$ cat config.mk
export PLATFORM = ihp-sg13g2
export DESIGN_NAME = field_line_clear
export DESIGN_NICKNAME = d
export VERILOG_FILES = /design/src/rtl/tetris_field_pkg.sv /design/src/rtl/field_line_clear_row_full_check.sv /design/src/rtl/field_line_clear.sv
export SDC_FILE = /design/constraint.sdc
export NUM_CORES = 2
export LEC_CHECK = 0
export ABC_AREA = 0
export BUFFER_PORTS_ARGS = -buffer_cell sg13g2_buf_2
export CAP_MARGIN = 30
export CORE_MARGIN = 20
export CORE_UTILIZATION = 40
export DETAILED_ROUTE_END_ITERATION = 7
export PLACE_DENSITY_LB_ADDON = 0.08
export RECOVER_POWER = 25
export SLEW_MARGIN = 0
export SYNTH_ARGS = -nofsm -noshare
export SYNTH_HDL_FRONTEND = slang
export SYNTH_SLANG_ARGS = --single-unit
$ cat constraint.sdc
create_clock -name clk -period 3.1 [get_ports clk]
set_input_delay 0 -clock clk [delete_from_list [all_inputs] [get_ports clk]]
set_output_delay 0 -clock clk [all_outputs]
set_load 0.01 [all_outputs]
$ cat src/rtl/tetris_field_pkg.sv
`default_nettype none
// ============================================================================
// Module      : tetris_field_pkg
// Description : Playfield geometry, row index type, line-clear FSM states and
//               the row-slice helper shared by the field blocks.
// Revision    : 1.0 - initial release
// ============================================================================
package tetris_field_pkg;

    localparam int ROWS      = 20;
    localparam int COLS      = 20;
    localparam int FIELD_W   = ROWS * COLS;
    localparam int CNT_W     = 5;
    localparam int ROW_IDX_W = $clog2(ROWS);

    typedef logic [ROW_IDX_W-1:0] row_idx_t;

    typedef enum logic [1:0] {
        IDLE = 2'd0,
        SCAN = 2'd1,
        DONE = 2'd2
    } state_t;

    // Row r of a flat field vector occupies bits r*COLS +: COLS (row 0 = top).
    function automatic logic [COLS-1:0] row_slice(input logic [FIELD_W-1:0] field,
                                                  input row_idx_t           r);
        return field[r*COLS +: COLS];
    endfunction

endpackage : tetris_field_pkg
`default_nettype wire

$ cat src/rtl/field_line_clear_row_full_check.sv
`default_nettype none
// ============================================================================
// Module      : row_full_check
// Description : Flags a playfield row whose cells are all occupied.
// Revision    : 1.0 - initial release
// ============================================================================
module row_full_check #(
    parameter int COLS = 20
) (
    input  logic [COLS-1:0] row,
    output logic            full
);

    assign full = &row;

endmodule : row_full_check
`default_nettype wire

$ cat src/rtl/field_line_clear.sv
`default_nettype none
// ============================================================================
// Module      : field_line_clear
// Description : Snapshots the stored field on start, scans it bottom-to-top one
//               row per cycle, drops full rows and compacts the survivors
//               downward. Reports compacted field, removed-row mask and count.
// Revision    : 1.0 - initial release
// ============================================================================
module field_line_clear
    import tetris_field_pkg::*;
(
    input  logic               clk,
    input  logic               reset,
    input  logic               start,
    input  logic [FIELD_W-1:0] field_in,
    output logic               busy,
    output logic               done,
    output logic [FIELD_W-1:0] field_out,
    output logic [ROWS-1:0]    row_mask,
    output logic [CNT_W-1:0]   lines_cleared
);

    localparam row_idx_t c_last_row = row_idx_t'(ROWS - 1);

    state_t                   r_state;
    state_t                   w_state_nxt;

    logic [FIELD_W-1:0]       r_snap;
    logic [ROWS-1:0][COLS-1:0] r_res;
    logic [ROWS-1:0][COLS-1:0] w_res_nxt;
    row_idx_t                 r_rd;
    row_idx_t                 r_wr;
    logic [CNT_W-1:0]         r_cnt;
    logic [CNT_W-1:0]         w_cnt_nxt;
    logic [ROWS-1:0]          r_mask;
    logic [ROWS-1:0]          w_mask_nxt;

    logic [ROWS-1:0][COLS-1:0] r_field_out;
    logic [ROWS-1:0]          r_row_mask;
    logic [CNT_W-1:0]         r_lines_cleared;

    logic [COLS-1:0]          w_row;
    logic                     w_row_full;
    logic                     w_last_row;

    assign w_row      = row_slice(r_snap, r_rd);
    assign w_last_row = (r_rd == '0);

    row_full_check #(
        .COLS (COLS)
    ) u_row_full_check (
        .row  (w_row),
        .full (w_row_full)
    );

    // State register.
    always_ff @(posedge clk or negedge reset) begin
        if (!reset) begin
            r_state <= IDLE;
        end else begin
            r_state <= w_state_nxt;
        end
    end

    // Next-state decode: start only matters in IDLE; SCAN ends after row 0.
    always_comb begin
        w_state_nxt = r_state;
        case (r_state)
            IDLE:    if (start) w_state_nxt = SCAN;
            SCAN:    if (w_last_row) w_state_nxt = DONE;
            DONE:    w_state_nxt = IDLE;
            default: w_state_nxt = IDLE;
        endcase
    end

    // Effect of the current row on the buffers; used both for the running
    // state and for the final results, so the last row lands in the outputs.
    always_comb begin
        w_res_nxt  = r_res;
        w_mask_nxt = r_mask;
        w_cnt_nxt  = r_cnt;
        if (w_row_full) begin
            w_mask_nxt[r_rd] = 1'b1;
            w_cnt_nxt        = r_cnt + 1'b1;
        end else begin
            w_res_nxt[r_wr]  = w_row;
        end
    end

    // Capture, scan pointers/buffers, and result registers loaded on SCAN->DONE.
    always_ff @(posedge clk or negedge reset) begin
        if (!reset) begin
            r_snap          <= '0;
            r_res           <= '0;
            r_rd            <= '0;
            r_wr            <= '0;
            r_cnt           <= '0;
            r_mask          <= '0;
            r_field_out     <= '0;
            r_row_mask      <= '0;
            r_lines_cleared <= '0;
        end else begin
            case (r_state)
                IDLE: begin
                    if (start) begin
                        r_snap <= field_in;
                        r_res  <= '0;
                        r_rd   <= c_last_row;
                        r_wr   <= c_last_row;
                        r_cnt  <= '0;
                        r_mask <= '0;
                    end
                end
                SCAN: begin
                    r_res  <= w_res_nxt;
                    r_mask <= w_mask_nxt;
                    r_cnt  <= w_cnt_nxt;
                    r_rd   <= r_rd - 1'b1;
                    // The decrement after a copy into row 0 wraps harmlessly.
                    if (!w_row_full) begin
                        r_wr <= r_wr - 1'b1;
                    end
                    if (w_last_row) begin
                        r_field_out     <= w_res_nxt;
                        r_row_mask      <= w_mask_nxt;
                        r_lines_cleared <= w_cnt_nxt;
                    end
                end
                default: ;
            endcase
        end
    end

    assign busy          = (r_state == SCAN);
    assign done          = (r_state == DONE);
    assign field_out     = r_field_out;
    assign row_mask      = r_row_mask;
    assign lines_cleared = r_lines_cleared;

endmodule : field_line_clear
`default_nettype wire
==> out/qor.tcl <==
set qor(worst_ir_drop_vdd_mv) 30.9
set qor(layout_cell_share_with_drive_strength_beyond_1_pct) 17.6
set qor(grt_first_pass_wirelength_mm) 497
set qor(timing_max_transition_violations_final) 0
set qor(postLayoutCoreUtil_pct) 51.5
set qor(grtUsagemetal2_pct) 32.4
set qor(grt.metal4_usage_pct) 0.292
set qor(die_y_microns) 566
set qor(clock_sink_count) 1262
set qor(insertion_delay_ns) 0.45
set qor(power.static_leakage_uw) 9.48
set qor(postSynthRegisterBits) 1262
set qor(synth_cell_type_count) 36
set qor(synth_top_area_share_pct) 55.8
set qor(clockBufferDepth) 4
set qor(initial_core_util_pct) 40.4
set qor(non_filler_instances) 7979
set qor(synthesis.area_sq_um) 111000
set qor(synthesis.instances) 5741
set qor(core-area_sq_um) 274000
set qor(clockRootBuffer) {sg13g2_buf_16}
set qor(timing_worst_slew_pin_value_ns) 1.04
set qor(wl_mm) 361
set qor(synth.avg_cell_area_sq_um) 19.3
set qor(die_width_microns) 566
set qor(worst_hold_path.num_cells) 3
set qor(clk_transition_reported_paths_ns) 0.03
set qor(tap-cell-count) 0
set qor(syn2layout_area_growth_pct) 27.6
set qor(finalClockSkew_ns) 0.0178
set qor(gp_congestion) 0.599
set qor(yosysWarnings) 1
set qor(postRouteAntennaNets) 0
set qor(floorplan.io_pins) 830
set qor(pre_cts_slack_ns) -0.383
set qor(num-nets-final) 8381
set qor(setup_slack_ns) 0.163
set qor(drt-pass1-iter-count) 5
set qor(globalRouteTotalUtil_pct) 14.1
set qor(max-cap-violations) 0
set qor(crit_path_start_kind) {register}
set qor(fanout_violations) 1
set qor(crit_end_category) {register}
set qor(global_route.peak_usage_layer) {Metal2}
set qor(report.final.setup_viol) 0
set qor(htree_levels) 5
set qor(status) {complete, but fails checks}
set qor(portBuffers) 829
set qor(floorplan.die_area_sq_um) 321000
set qor(layout_worst_path_cycle_share_pct) 94.7
set qor(report.final.hold_viol_count) 0
set qor(fmax_mhz) 341
set qor(post_synth_and_or_nand_nor_area_fraction_pct) 20.2
set qor(grt_pass1_vias) 54300
set qor(drc_errors) 0
set qor(failed_checks) {fanout limit}
set qor(number_of_placed_cells_counting_well_taps) 7047
set qor(groute.layer.metal3.usage_pct) 24.4
set qor(diodes) 0
set qor(synth_xor_xnor_area_share_pct) 0.0262
set qor(cp_data_arrival_time_ns) 3.24
set qor(synth_comb_area_leader) {simple AND/OR/NAND/NOR gates}
set qor(synth_nets) 6144
set qor(muxShareOfSynthArea_pct) 10.2
set qor(std_cell_rows) 138
set qor(tritoncts) {built}
set qor(detailroute.via_count) 52100
set qor(dr.first_iter.drc_count) 3264
set qor(pwr_density_cell_nw_per_um2) 502
set qor(avgRoutedWirePerCell_microns) 45.3
set qor(grt_antenna_before_repair) 3
set qor(post-route-min-period_ns) 2.94
set qor(grt_max_degree) 17
set qor(critical_path.max_fanout) 8
set qor(setup.worst_path.class) {reg2reg}
set qor(synth_compound_area_share_pct) 6.20
set qor(post-dp-hpwl_mm) 273
set qor(worst_ep_required_time_ns) 3.41
set qor(r2r_cells) 16
set qor(cts_inserted_buffers) 207
set qor(drt-vias-per-instance) 6.53
set qor(hp-class) {in2reg}
set qor(overflow_left_after_global_routing) 0
set qor(max_slew_margin_pct) 58.6
set qor(synth.largest_area_cell) {sg13g2_dfrbpq_1}
set qor(ys_seq_area_share_pct) 55.8
set qor(post_synth_main_area_contributors) {sg13g2_dfrbpq_1 (56%), sg13g2_mux2_1 (8.7%), sg13g2_nand3_1 (8.2%), sg13g2_nand2_1 (5.7%), sg13g2_a21o_1 (3.9%)}
## cells in the final DEF, fill, tap and decap left out, types with 9 or more instances in the layout
| master | count |
|---|---|
| sg13g2_dfrbpq_1 | 1262 |
| sg13g2_buf_2 | 1010 |
| sg13g2_nand3_1 | 999 |
| sg13g2_nand2_1 | 866 |
| sg13g2_buf_1 | 824 |
| sg13g2_dlygate4sd3_1 | 707 |
| sg13g2_mux2_1 | 529 |
| sg13g2_a21o_1 | 339 |
| sg13g2_o21ai_1 | 224 |
| sg13g2_nor3_1 | 216 |
| sg13g2_buf_16 | 211 |
| sg13g2_nor2_1 | 200 |
| sg13g2_and2_1 | 180 |
| sg13g2_buf_8 | 65 |
| sg13g2_buf_4 | 63 |
| sg13g2_mux4_1 | 46 |
| sg13g2_nand2b_1 | 38 |
| sg13g2_nand4_1 | 28 |
| sg13g2_or4_1 | 18 |
| sg13g2_a21oi_1 | 16 |
| sg13g2_nand3b_1 | 15 |
| sg13g2_inv_1 | 14 |
| sg13g2_a22oi_1 | 13 |
| sg13g2_a21oi_2 | 12 |
| sg13g2_nor4_2 | 11 |
| sg13g2_nor2_2 | 10 |
| sg13g2_nor2b_1 | 9 |
| sg13g2_nor3_2 | 9 |
## critical path, stage by stage (launching register included)
cell,delay [ns]
sg13g2_dfrbpq_1,0.23
sg13g2_buf_4,0.18
sg13g2_buf_4,0.15
sg13g2_buf_2,0.15
sg13g2_mux4_1,0.20
sg13g2_a22oi_1,0.09
sg13g2_and3_2,0.18
sg13g2_or4_1,0.24
sg13g2_nor4_2,0.22
sg13g2_buf_8,0.16
sg13g2_buf_2,0.17
sg13g2_a21o_1,0.16
sg13g2_buf_8,0.09
sg13g2_buf_8,0.07
sg13g2_buf_1,0.15
sg13g2_nand3_1,0.24
sg13g2_nand3_1,0.09
## layout make-up
class                      instances  area (sq um)
timing repair buffer            2671         29200
clock inverter                     1          7.26
clock buffer                     209          9480
inverter                          14          76.2
sequential                      1262         61800
multi-input combinational       3822         40800
fill                           14800        133000
## registers in the layout, summed over array words and instances, names as in the netlist
signal         cells
field_out        400
lines_cleared      5
r_cnt              5
r_mask            20
r_rd               5
r_res            400
r_snap           400
r_state            2
r_wr               5
row_mask          20
## what timing repair did
action                                 in CTS  in global routing
pin swaps                                   5                  6
setup buffers                              10                  5
endpoints found under the hold margin     400                  0
hold buffers                              707                  0
resized for setup                          21                 40
setup endpoints to repair                 805                515
## synthesized netlist by cell type (all sizes together)
cell	instances
or4	18
a221oi	2
or2	5
nor3	225
and2	180
a22oi	13
nand2	868
nor2	210
a21oi	28
o21ai	224
xnor2	2
and3	8
or3	4
mux4	46
nor2b	13
nand3b	15
a21o	342
inv	14
and4	7
buf	643
nand3	999
nor4	18
mux2	529
nand2b	38
nand4	28
dfrbpq	1262
## final timing paths
kind / from / end / slack (ns)
min in group asynchronous: reset / r_snap[315] / 0.36
worst min register to register: r_mask[13] / r_mask[13] / 0.28
worst max-delay path: r_rd[0] / field_out[245] / 0.16
worst max register to register: r_rd[0] / field_out[245] / 0.16
max in group asynchronous: reset / r_res[192] / 1.40
worst min-delay path: field_in[389] / r_snap[389] / 0.13
## where the power goes
part | internal (uW) | switching [uW] | total (uW)
Combinational | 8650 | 12400 | 21100
Clock | 9820 | 5240 | 15100
Sequential | 31700 | 3120 | 34800
## cells by family (layout without fill, tap and decap cells)
logic type             after synthesis  in the layout
AND/OR/NAND/NOR                   2636           2636
flip-flops                        1262           1262
buffers and inverters              657           2895
AO/OA/AOI/OAI                      609            609
multiplexers                       575            575
XOR/XNOR                             2              2
## metrics by stage
stage | hold WS [ns] | power (uW) | setup TNS, ns | area [sq um]
2_1_floorplan | 0.0970 | 45500 | 0 | 111000
3_3_place_gp | 0.189 | 55100 | -95.11 | 120000
3_5_place_dp | 0.189 | 55200 | -126.79 | 120000
4_1_cts | 0.000183 | 70800 | 0 | 141000
5_1_grt | 0.00546 | 73800 | -0.00577 | 141000
6_report | 0.130 | 71000 | 0 | 141000
## per-layer routing
layer | part of all wire [%] | routed length (microns)
Metal5 | 0.011 | 38
Metal4 | 2.8 | 10000
Metal3 | 48 | 174000
Metal2 | 49 | 177000
(Power assumes the default switching activity.)
